**src/rtl/signal_change_logger.sv**
```systemverilog
// -----------------------------------------------------------------------------
// signal_change_logger
//   Captures every value change on a watched bus together with a free-running
//   cycle timestamp. Each (timestamp, value) record goes into a small circular
//   FIFO, and a reader drains the FIFO over a valid/ready handshake.
//
// Ports
//   clock          single clock, rising edge
//   reset          synchronous active-high reset
//   sig_in         watched bus (already synchronous to clock)
//   clear_overflow clears the sticky overflow flag (a drop in the same edge wins)
//   rd_valid       head record available
//   rd_ready       reader accepts the head record
//   rd_time        timestamp of the head record
//   rd_value       sig_in value of the head record
//   overflow       sticky: at least one record was dropped
//   level          current FIFO occupancy (0..DEPTH)
// -----------------------------------------------------------------------------
module signal_change_logger #(
  parameter int WIDTH    = 2,
  parameter int TS_WIDTH = 16,
  parameter int DEPTH    = 8
) (
  input  logic                     clock,
  input  logic                     reset,
  input  logic [WIDTH-1:0]         sig_in,
  input  logic                     clear_overflow,
  output logic                     rd_valid,
  input  logic                     rd_ready,
  output logic [TS_WIDTH-1:0]      rd_time,
  output logic [WIDTH-1:0]         rd_value,
  output logic                     overflow,
  output logic [$clog2(DEPTH):0]   level
);

  localparam int AW = $clog2(DEPTH);
  localparam logic [TS_WIDTH-1:0] TS_ONE  = {{(TS_WIDTH-1){1'b0}}, 1'b1};
  localparam logic [AW:0]         PTR_ONE = {{AW{1'b0}}, 1'b1};

  logic [TS_WIDTH-1:0] time_mem_r  [DEPTH];
  logic [WIDTH-1:0]    value_mem_r [DEPTH];
  logic [AW:0]         wr_ptr_r;
  logic [AW:0]         rd_ptr_r;
  logic [TS_WIDTH-1:0] ts_r;
  logic [WIDTH-1:0]    prev_r;
  logic                first_r;
  logic                overflow_r;

  logic                push_req_s;
  logic                pop_s;
  logic                full_s;
  logic                push_ok_s;
  logic                drop_s;

  // Pointers carry one extra wrap bit so full and empty are distinguishable.
  assign level    = wr_ptr_r - rd_ptr_r;
  assign rd_valid = (level != {(AW+1){1'b0}});
  assign full_s   = (wr_ptr_r[AW] != rd_ptr_r[AW]) &&
                    (wr_ptr_r[AW-1:0] == rd_ptr_r[AW-1:0]);

  // Head record is read straight from storage so a pop exposes the next
  // entry in the following cycle without a bubble.
  assign rd_time  = time_mem_r[rd_ptr_r[AW-1:0]];
  assign rd_value = value_mem_r[rd_ptr_r[AW-1:0]];
  assign overflow = overflow_r;

  // Push/pop decisions for the current edge.
  always_comb begin
    push_req_s = 1'b0;
    pop_s      = 1'b0;
    push_ok_s  = 1'b0;
    drop_s     = 1'b0;
    if (first_r || (sig_in != prev_r)) begin
      push_req_s = 1'b1;
    end else begin
      push_req_s = 1'b0;
    end
    pop_s = rd_valid && rd_ready;
    // A pop in the same edge frees the slot a full FIFO needs.
    if (push_req_s && (!full_s || pop_s)) begin
      push_ok_s = 1'b1;
    end else begin
      push_ok_s = 1'b0;
    end
    drop_s = push_req_s && full_s && !pop_s;
  end

  // Timestamp, change detector, FIFO storage/pointers and overflow flag.
  always_ff @(posedge clock) begin
    if (reset) begin
      ts_r       <= {TS_WIDTH{1'b0}};
      prev_r     <= {WIDTH{1'b0}};
      first_r    <= 1'b1;
      wr_ptr_r   <= {(AW+1){1'b0}};
      rd_ptr_r   <= {(AW+1){1'b0}};
      overflow_r <= 1'b0;
      for (int i = 0; i < DEPTH; i++) begin
        time_mem_r[i]  <= {TS_WIDTH{1'b0}};
        value_mem_r[i] <= {WIDTH{1'b0}};
      end
    end else begin
      ts_r    <= ts_r + TS_ONE;
      prev_r  <= sig_in;
      first_r <= 1'b0;
      if (push_ok_s) begin
        time_mem_r[wr_ptr_r[AW-1:0]]  <= ts_r;
        value_mem_r[wr_ptr_r[AW-1:0]] <= sig_in;
        wr_ptr_r                      <= wr_ptr_r + PTR_ONE;
      end
      if (pop_s) begin
        rd_ptr_r <= rd_ptr_r + PTR_ONE;
      end
      // A drop in the same edge overrides a clear request.
      if (drop_s) begin
        overflow_r <= 1'b1;
      end else if (clear_overflow) begin
        overflow_r <= 1'b0;
      end
    end
  end

endmodule

```
**config.mk**
```make
export PLATFORM = ihp-sg13g2
export DESIGN_NAME = signal_change_logger
export DESIGN_NICKNAME = d
export VERILOG_FILES = /design/src/rtl/signal_change_logger.sv
export SDC_FILE = /design/constraint.sdc
export NUM_CORES = 1
export LEC_CHECK = 0
export BUFFER_PORTS_ARGS = -buffer_cell sg13g2_buf_2
export CAP_MARGIN = 40
export CORE_ASPECT_RATIO = 0.9
export CORE_MARGIN = 20
export CORE_UTILIZATION = 55
export CTS_CLUSTER_SIZE = 5
export DETAILED_ROUTE_END_ITERATION = 8
export GPL_ROUTABILITY_DRIVEN = 0
export GPL_TIMING_DRIVEN = 0
export PLACE_DENSITY = 0.84
export SLEW_MARGIN = 10
export SYNTH_ARGS = -nofsm -noshare
export SYNTH_HDL_FRONTEND = slang
export SYNTH_SLANG_ARGS = --single-unit
```
**constraint.sdc**
```tcl
create_clock -name clock -period 1.5 [get_ports clock]
set_input_delay 0.375 -clock clock [delete_from_list [all_inputs] [get_ports clock]]
set_output_delay 0.375 -clock clock [all_outputs]
set_load 0.02 [all_outputs]
```
==> results of run 1 <==
==> worst max-delay path, cell delays in order (launching register included) <==
cell	delay, ns
dfrbpq_2	0.24
nand2b_1	0.11
a21oi_2	0.10
buf_2	0.11
nor2_2	0.04
o21ai_1	0.15
xnor2_1	0.16
buf_2	0.14
==> worst max path at each step <==
stage                                      to                startpoint
2_1_floorplan                      rd_time[0]                 flip-flop
4_1_cts                            rd_time[4]                 flip-flop
6_report                             level[3]  wr_ptr_r[1]$_SDFFE_PP0P_
5_1_grt                              level[3]  wr_ptr_r[1]$_SDFFE_PP0P_
3_3_place_gp                       rd_time[0]                 flip-flop
3_5_place_dp   time_mem_r[5][5]$_SDFFCE_PN0P_  wr_ptr_r[2]$_SDFFE_PP0P_
==> Yosys cell counts <==
| cell | n |
|---|---|
| a22oi_1 | 1 |
| tiehi | 1 |
| buf_2 | 8 |
| inv_1 | 5 |
| and4_1 | 6 |
| a21oi_1 | 3 |
| nand2b_1 | 2 |
| nand4_1 | 14 |
| o21ai_1 | 4 |
| buf_4 | 2 |
| nand3b_1 | 1 |
| mux4_1 | 36 |
| buf_8 | 17 |
| and2_1 | 2 |
| nor2_1 | 29 |
| dfrbpq_1 | 175 |
| a21o_1 | 1 |
| mux2_1 | 164 |
| and3_1 | 1 |
| nor3_1 | 2 |
| nor2b_1 | 165 |
| xor2_1 | 14 |
| nand3_1 | 5 |
| and3_2 | 1 |
| a21oi_2 | 1 |
| xnor2_1 | 14 |
| buf_16 | 2 |
| or3_1 | 1 |
| buf_1 | 43 |
| nor3_2 | 1 |
| nand2_1 | 8 |
==> cells in the final DEF (no fill, tap or decap), drive strengths merged <==
| cell type | instances |
|---|---|
| buf | 277 |
| tiehi | 175 |
| dfrbpq | 175 |
| nor2b | 165 |
| mux2 | 164 |
| mux4 | 36 |
| nor2 | 29 |
| inv | 20 |
| xor2 | 14 |
| xnor2 | 14 |
| nand4 | 14 |
| nand2 | 8 |
| and4 | 6 |
| nand3 | 5 |
| o21ai | 4 |
| a21oi | 4 |
| nor3 | 3 |
| nand2b | 2 |
| and2 | 2 |
| and3 | 2 |
| a21o | 1 |
| nand3b | 1 |
| or3 | 1 |
| a22oi | 1 |
==> layer usage <==
layer	wire length [um]	part of all wire, %	up-vias	global-route usage (%)
Metal1	-	-	3303	-
Metal2	23100	53	3653	28.7
Metal3	17100	39	444	16.3
Metal4	3140	7.2	2	0.813
Metal5	5	0.012	-	0
==> flip-flops by register name, indices dropped and copies added (netlist names), named ones only <==
name         count
time_mem_r     128
ts_r            16
value_mem_r     16
rd_ptr_r         4
wr_ptr_r         4
prev_r           2
first_r          1
overflow         1
==> logic make-up after synthesis <==
logic type      count (synthesis)  share of synthesized area (%)
simple gates                  238                           13.1
mux                           200                           26.3
flops                         175                           51.8
buf+inv                        77                           5.64
xor+xnor                       28                           2.46
compound gates                 10                          0.614
other cells                     1                         0.0439
==> layout make-up <==
type                            instances  area [um^2]  share of cell area (%)
Multi-Input combinational cell        476         7050                    31.3
Clock inverter                         15         81.6                   0.362
Tie cell                              175         1270                    5.63
Sequential cell                       175         8590                    38.1
Buffer                                 61          951                    4.22
Timing Repair Buffer                  167         3070                    13.6
Inverter                                5         32.7                   0.145
Clock buffer                           49         1500                    6.67
==> stage by stage <==
step	setup WS (ns)	total power [uW]	hold slack, ns	setup TNS, ns	cell area [um^2]
2_1_floorplan	0.00242	7350	0.316	0	17800
3_5_place_dp	-0.877	7650	0.330	-95.89	18400
5_1_grt	-0.383	13300	0.0825	-33.30	22500
4_1_cts	-0.274	12700	0.0935	-11.15	21700
6_report	-0.296	13100	0.109	-20.53	22500
3_3_place_gp	-0.374	7580	0.326	-14.36	18100
==> timing repair <==
item                                   CTS  global route
pin swaps                               16            11
endpoints found under the hold margin    0             0
resized for setup                      160            73
setup endpoints to repair              169           166
setup buffers                           60            47
==> power groups by stage <==
stage               sequential, uW  combinational, uW  clock [uW]
finish                        6470               1730        4870
detailed placement            6500               1150           0
global route                  6470               1800        5040
CTS                           6460               1470        4740
global placement              6500               1080           0
floorplan                     6490                856           0
==> impl_metrics.env, run 1 <==
export IMPL_clock_sinks=175
export IMPL_n_antenna_cell=0
export IMPL_cts_buffer_depth=3
export IMPL_cts_buffers=49
export IMPL_endpoint_kind="output port"
export IMPL_holdBufCountCts=0
export IMPL_yosys_area_top_type_share_pct=51.8
export IMPL_drv_fanout=1
export IMPL_fin_crit_sh_pct=120
export IMPL_holdPathEnd="first_r$_DFF_P_"
export IMPL_layout_nets=1116
export IMPL_r2r_cells=13
export IMPL_min_from="reset"
export IMPL_hp_class="input port to flip-flop"
export IMPL_power_density_nw_per_um2=580
export IMPL_wl_per_cell_um=38.6
export IMPL_sw_frac_of_total_pct=18.9
export IMPL_dr_pass1_iters=5
export IMPL_die_h_um=205
export IMPL_clk_pin_slew_worst_paths_ns=0.03
export IMPL_internal_power_uw=10600
export IMPL_overflow=0
export IMPL_grt_setup_unrepaired="true"
export IMPL_max_slew_margin_pct=82.7
export IMPL_maxSlewViolCount=0
export IMPL_crit_fanout=7
export IMPL_placed_cells=981
export IMPL_worstReg2RegStart="wr_ptr_r[1]$_SDFFE_PP0P_"
export IMPL_r2r_end="time_mem_r[4][12]$_SDFFCE_PN0P_"
export IMPL_dr_first_iter_drc_count=622
export IMPL_n_fill_cell=894
export IMPL_cp_start_kind="flip-flop"
export IMPL_clock_fmax_mhz=557
export IMPL_clk_latency_ns=0.38
export IMPL_ys_warn_count=1
export IMPL_setup_slack_ns=-0.296
export IMPL_syn_area_um2=16500
export IMPL_drive_gt1_share_pct=18.1
export IMPL_grt_pass1_vias=6997
export IMPL_cp_data_required_time_ns=1.12
export IMPL_hold_violations=0
export IMPL_std_cell_rows=42
export IMPL_power_switching_uw=2470
export IMPL_drc_errors=0
export IMPL_track_usage_pct=11.1
export IMPL_postRouteAntennaNets=0
export IMPL_outcome="finished with violations"
export IMPL_yosysTopAreaCell="dfrbpq_1"
export IMPL_wl_um=43400
export IMPL_hpwl_um=22800
export IMPL_avgSynthCellArea_um2=22.7
export IMPL_tapCellCount=0
export IMPL_combPwrFrac_pct=13.2
export IMPL_postLayoutCoreUtil_pct=77.9
export IMPL_via_count=7402
export IMPL_start_util_pct=57.1
export IMPL_yosysUniqueCellTypes=31
export IMPL_synth_seq_cells=175
export IMPL_die_area_um2=45600
export IMPL_power_share_clock_pct=37.3
export IMPL_ys_seq_area_share_pct=51.8
export IMPL_p_seq_share_pct=49.5
export IMPL_drv_cap=0
export IMPL_setup_viol=142
export IMPL_tightest_slew_ns=0.434
export IMPL_ios=30
export IMPL_instances_no_fill=1123
export IMPL_portBuffers=28
export IMPL_r2r_slack_ns=-0.22
export IMPL_fin_skew_ns=0.00781
export IMPL_avgViaCountPerCell=6.59
export IMPL_critical_path_class="flip-flop to output port"
export IMPL_die_width_um=223
export IMPL_yosys_top_cells_area="dfrbpq_1 (52%), mux2_1 (18%), nor2b_1 (9.1%)"
export IMPL_cts_tree="built"
export IMPL_layout_min_cycle_time_ns=1.80
export IMPL_critPathArrivalTime_ns=1.42
export IMPL_violations="fanout limit, setup timing"
export IMPL_core_area_um2=29000
export IMPL_grt_max_degree=17
export IMPL_areaGrowthSynthToFinish_pct=36.3
export IMPL_h_tree_depth=5
export IMPL_grt_pass1_wl_um=55800
export IMPL_cellLeakagePower_uw=0.647
export IMPL_netlist_instances=729
export IMPL_antenna_found_initial=0
export IMPL_hold_depth=1
export IMPL_ir_drop_v=0.0165
export IMPL_clock_root_buffer="buf_8"
Power figures use the tool's default switching activity.
==> run 2: changes to the inputs <==
- SETUP_SLACK_MARGIN: unset -> 0.1
==> run 2 against run 1 <==
Against the previous run:
- the run still ends with fanout limit, setup timing unresolved
- design area rose by 4.6%
- non-clock buffer count rose by 36
- hold slack got worse by 0.0037 ns
- worst setup slack got worse by 0.13 ns
- power rose by 2.5%
- fmax fell by 6.5%
- combinational power rose by 15%
- count of clock-buffer cells in the layout did not move
==> impl_metrics.env, run 2 (synthesis results as in run 1) <==
export IMPL_holdWs_ns=0.105
export IMPL_max_slew_margin_pct=81.0
export IMPL_grt_setup_unrepaired="true"
export IMPL_largest_reg_flops=128
export IMPL_crit_fanout=3
export IMPL_cts_buffer_depth=3
export IMPL_die_width_um=223
export IMPL_critical_path_class="flip-flop to flip-flop"
export IMPL_n_antenna_cell=0
export IMPL_core_area_um2=29000
export IMPL_cts_buffers=49
export IMPL_combPwrFrac_pct=14.8
export IMPL_portBuffers=28
export IMPL_internal_power_uw=10800
export IMPL_avgViaCountPerCell=6.92
export IMPL_cts_tree="built"
export IMPL_setup_slack_ns=-0.422
export IMPL_maxSlewViolCount=0
export IMPL_clk_latency_ns=0.38
export IMPL_hp_class="input port to flip-flop"
export IMPL_clk_pin_slew_worst_paths_ns=0.03
export IMPL_antenna_found_initial=0
export IMPL_final_common_cell="tiehi"
export IMPL_p_seq_share_pct=48.1
export IMPL_setup_viol=171
export IMPL_clock_root_buffer="buf_8"
export IMPL_grt_pass1_wl_um=60200
export IMPL_tightest_slew_ns=0.477
export IMPL_outcome="finished with violations"
export IMPL_wl_um=49500
export IMPL_violations="fanout limit, setup timing"
export IMPL_fin_setup_tns_ns=-49.43
export IMPL_grt_pass1_vias=7336
export IMPL_wl_per_cell_um=42.7
export IMPL_drc_errors=0
export IMPL_h_tree_depth=5
export IMPL_drv_fanout=1
export IMPL_clock_fmax_mhz=520
export IMPL_layout_nets=1152
export IMPL_power_switching_uw=2630
export IMPL_drive_gt1_share_pct=19.6
export IMPL_reg_top3="time_mem_r x128, ts_r x16, value_mem_r x16"
export IMPL_areaGrowthSynthToFinish_pct=42.6
export IMPL_tapCellCount=0
export IMPL_ios=30
export IMPL_dr_first_iter_drc_count=665
export IMPL_grt_max_degree=17
export IMPL_track_usage_pct=12.0
export IMPL_cp_start_kind="flip-flop"
export IMPL_critPathArrivalTime_ns=2.18
export IMPL_cp_data_required_time_ns=1.76
export IMPL_top_register="time_mem_r"
export IMPL_fin_crit_sh_pct=128
export IMPL_dr_pass1_iters=5
export IMPL_fin_skew_ns=0.00819
export IMPL_postRouteAntennaNets=0
export IMPL_power_density_nw_per_um2=568
export IMPL_ir_drop_v=0.00784
export IMPL_holdBufCountCts=0
export IMPL_power_share_clock_pct=37.1
export IMPL_clock_sinks=175
export IMPL_die_h_um=205
export IMPL_std_cell_rows=42
export IMPL_hpwl_um=23400
export IMPL_endpoint_kind="flip-flop"
export IMPL_cellLeakagePower_uw=0.626
export IMPL_hold_violations=0
export IMPL_via_count=8024
export IMPL_drv_cap=0
export IMPL_layout_min_cycle_time_ns=1.92
export IMPL_die_area_um2=45600
export IMPL_layout_common_cells="tiehi (175), dfrbpq_1 (169), nor2b_1 (164)"
export IMPL_start_util_pct=57.1
export IMPL_overflow=0
export IMPL_sw_frac_of_total_pct=19.6
## run 2: cell count changes in the layout (fill, tap and decap cells not counted), sizes merged
cell / delta
buf: +36
## run 2: critical path: stages, from the launching register on
cell and delay, ns:
dfrbpq_2 0.20, buf_2 0.10, xnor2_1 0.16, nand4_1 0.20, a21o_1 0.19, buf_1 0.09
buf_1 0.07, buf_1 0.06, buf_1 0.07, buf_1 0.07, nand4_1 0.06, buf_4 0.12
buf_16 0.08, buf_16 0.07, buf_1 0.09, mux2_1 0.17
## run 2: layout make-up
| type | count | area [um^2] |
|---|---|---|
| Buffer | 72 | 1280 |
| Clock inverter | 15 | 81.6 |
| Fill cell | 759 | 5370 |
| Timing Repair Buffer | 192 | 3780 |
| Multi-Input combinational cell | 476 | 7050 |
| Clock buffer | 49 | 1500 |
| Sequential cell | 175 | 8580 |
| Inverter | 5 | 27.2 |
| Tie cell | 175 | 1270 |
## run 2: timing repair
item / 4_1_cts / 5_1_grt
pin swaps: 15 / 9
setup endpoints to repair: 189 / 184
gates resized for setup: 192 / 81
setup buffers: 70 / 44
## run 2: power groups by stage
| stage | combinational [uW] | sequential (uW) | clock (uW) |
|---|---|---|---|
| 2_1_floorplan | 857 | 6490 | 0 |
| 3_3_place_gp | 1080 | 6500 | 0 |
| 3_5_place_dp | 1150 | 6500 | 0 |
| 4_1_cts | 1670 | 6440 | 4760 |
| 5_1_grt | 2040 | 6450 | 5120 |
| 6_report | 1990 | 6450 | 4970 |
## run 2: per-stage QoR
| step | total power (uW) | utilization, % | instance area (um^2) | setup slack, ns | cells |
|---|---|---|---|---|---|
| final | 13400 | 81.5 | 23600 | -0.422 | 1159 |
| after global routing | 13600 | 81.5 | 23600 | -0.527 | 1159 |
| after CTS | 12900 | 77.4 | 22400 | -0.290 | 1115 |
| after detailed placement | 7650 | 63.7 | 18400 | -0.936 | 981 |
| after global placement | 7570 | 62.4 | 18100 | -0.191 | 931 |
| after floorplan | 7350 | - | 17800 | 0.138 | 903 |
## run 2: worst paths after layout
path	start	endpoint	slack, ns	cells after the start
worst max register to register	wr_ptr_r[0]$_SDFFE_PP0P_	time_mem_r[7][8]$_SDFFCE_PN0P_	-0.42	15
worst min-delay path	reset	first_r$_DFF_P_	0.11	1
worst min register to register	overflow$_SDFFE_PP0P_	overflow$_SDFFE_PP0P_	0.36	2
worst max-delay path	wr_ptr_r[0]$_SDFFE_PP0P_	time_mem_r[7][8]$_SDFFCE_PN0P_	-0.42	15
## run 2: layer usage
layer	up-vias	wire length (um)	share of wire (%)	track usage [%]
Metal4	20	5360	11	1.13
Metal2	3982	24900	50	31.1
Metal1	3374	-	-	-
Metal5	-	113	0.23	0
Metal3	648	19100	39	17.4
==> run 3: changes to the inputs <==
- CORE_UTILIZATION: 55 -> 57
- CTS_BUF_LIST: unset -> sg13g2_buf_8
- PLACE_DENSITY: 0.84 -> 0.86
==> run 3 against run 2 <==
Against the previous run:
- the flow still finishes with violations (fanout limit, setup timing)
- non-clock buffer count down 10
- first-iteration DRC count is 38% higher
- critical path depth fell by 1
- largest power group unchanged
- power down 6.8%
- fmax rose by 8.7%
- sequential power is essentially flat
- global-route usage increased by 0.53 points
- design area decreased by 1.5%
- critical endpoint is now time_mem_r[4][5]$_SDFFCE_PN0P_
- largest cell class unchanged
==> impl_metrics.env, run 3 (synthesis results as in run 1) <==
export IMPL_outcome="finished with violations"
export IMPL_violations="fanout limit, setup timing"
export IMPL_grt_max_degree=17
export IMPL_track_usage_pct=12.6
export IMPL_areaGrowthSynthToFinish_pct=40.5
export IMPL_clk_latency_ns=0.31
export IMPL_p_seq_share_pct=51.7
export IMPL_path_buf_inv=9
export IMPL_hpwl_um=23400
export IMPL_drive_gt1_share_pct=20.5
export IMPL_critical_path_class="flip-flop to flip-flop"
export IMPL_drc_errors=0
export IMPL_max_stage_delay_ns=0.19
export IMPL_h_tree_depth=5
export IMPL_postLayoutCoreUtil_pct=81.8
export IMPL_clock_root_buffer="buf_8"
export IMPL_wl_per_cell_um=44.2
export IMPL_fin_crit_sh_pct=118
export IMPL_antenna_found_initial=0
export IMPL_layout_nets=1142
export IMPL_ir_drop_v=0.0144
export IMPL_grt_setup_unrepaired="true"
export IMPL_crit_path_cell_trace="buf_8 -> buf_16 -> nor2b_2 -> a21oi_2 -> buf_2 -> a21o_1 -> buf_8 -> buf_16 -> nand4_1 -> buf_8 -> buf_16 -> buf_16 -> buf_16 -> mux2_1"
export IMPL_drv_cap=0
export IMPL_cts_tree="built"
export IMPL_power_share_clock_pct=32.6
export IMPL_clock_fmax_mhz=566
export IMPL_clk_pin_slew_worst_paths_ns=0.03
export IMPL_power_density_nw_per_um2=538
export IMPL_cts_buffer_depth=3
export IMPL_clock_sinks=175
export IMPL_path_delay_family="buffers and inverters"
export IMPL_start_util_pct=58.2
export IMPL_largest_reg_flops=128
export IMPL_combPwrFrac_pct=15.7
export IMPL_die_area_um2=44300
export IMPL_die_width_um=220
export IMPL_dr_first_iter_drc_count=919
export IMPL_layout_common_cells="tiehi (175), dfrbpq_1 (168), nor2b_1 (164)"
export IMPL_cp_start_kind="flip-flop"
export IMPL_final_common_cell="tiehi"
export IMPL_n_antenna_cell=0
export IMPL_cellLeakagePower_uw=0.605
export IMPL_tightest_slew_ns=0.467
export IMPL_critPathArrivalTime_ns=1.95
export IMPL_cp_data_required_time_ns=1.68
export IMPL_layout_min_cycle_time_ns=1.77
export IMPL_dr_pass1_iters=5
export IMPL_ios=30
export IMPL_fin_skew_ns=0.0124
export IMPL_maxSlewViolCount=0
export IMPL_cts_buffers=49
export IMPL_portBuffers=28
export IMPL_sw_frac_of_total_pct=20.2
export IMPL_endpoint_kind="flip-flop"
export IMPL_die_h_um=202
export IMPL_cp_slowest_cell="dfrbpq_2"
export IMPL_hp_class="input port to flip-flop"
export IMPL_holdWs_ns=0.173
export IMPL_tapCellCount=0
export IMPL_dp_slack_ns=-0.950
export IMPL_drv_fanout=1
export IMPL_grt_pass1_wl_um=61800
export IMPL_power_switching_uw=2520
export IMPL_hold_violations=0
export IMPL_std_cell_rows=42
export IMPL_overflow=0
export IMPL_core_area_um2=28400
export IMPL_crit_fanout=8
export IMPL_reg_top3="time_mem_r x128, ts_r x16, value_mem_r x16"
export IMPL_via_count=8052
export IMPL_internal_power_uw=9970
export IMPL_timing_critical_path_mode_cell="buf_16"
export IMPL_postRouteAntennaNets=0
export IMPL_top_register="time_mem_r"
export IMPL_setup_viol=168
export IMPL_holdBufCountCts=0
export IMPL_max_slew_margin_pct=81.4
export IMPL_wl_um=50800
export IMPL_setup_slack_ns=-0.268
export IMPL_grt_pass1_vias=7296
export IMPL_avgViaCountPerCell=7.01
## run 3: changes by cell type in the layout (fill, tap and decap cells not counted), moves of 3 or more
cell,before,now
buf_1,102,89
buf_2,40,48
buf_8,98,106
mux2_2,1,4
mux2_1,163,160
buf_16,68,57
## run 3: routing by layer
metal | global-route usage (%) | part of all wire (%) | routed length [um]
Metal5 | 0 | 0.043 | 22
Metal4 | 1.13 | 13 | 6430
Metal3 | 17.5 | 38 | 19200
Metal2 | 33.6 | 49 | 25100
## run 3: area by class of cell
cell class	count	area (um^2)
sequential	175	8590
timing repair buffer	182	3760
fill	735	5180
clock inverter	15	81.6
multi-input combinational	476	7060
clock buffer	49	1160
inverter	5	29.0
tie	175	1270
buffer	72	1290
## run 3: per-stage QoR
stage,total power (uW),setup TNS (ns),area [um^2],cells
final,12500,-28.84,23200,1149
after global routing,12700,-36.49,23200,1149
after CTS,11900,-5.85,22000,1103
after detailed placement,7650,-103.92,18400,981
after global placement,7570,-7.69,18100,931
after floorplan,7350,0,17800,903
## run 3: final timing paths
path / start / to / slack (ns) / cells past startpoint
max: wr_ptr_r[0]$_SDFFE_PP0P_ / time_mem_r[4][5]$_SDFFCE_PN0P_ / -0.27 / 14
min: reset / first_r$_DFF_P_ / 0.17 / 1
max reg2reg: wr_ptr_r[0]$_SDFFE_PP0P_ / time_mem_r[4][5]$_SDFFCE_PN0P_ / -0.27 / 14
min reg2reg: ts_r[0]$_SDFF_PP0_ / ts_r[0]$_SDFF_PP0_ / 0.34 / 2
## run 3: power groups by stage
stage          registers (uW)  clock network (uW)  logic [uW]
2_1_floorplan            6490                   0         857
3_3_place_gp             6500                   0        1080
3_5_place_dp             6500                   0        1150
4_1_cts                  6450                3830        1630
5_1_grt                  6460                4210        2010
6_report                 6460                4080        1960
## run 3: repair_timing
item                       CTS  global route
setup endpoints to repair  188           177
pin swaps                   13            13
setup buffers               58            46
gates resized for setup    204            85
gates cloned                 0             0
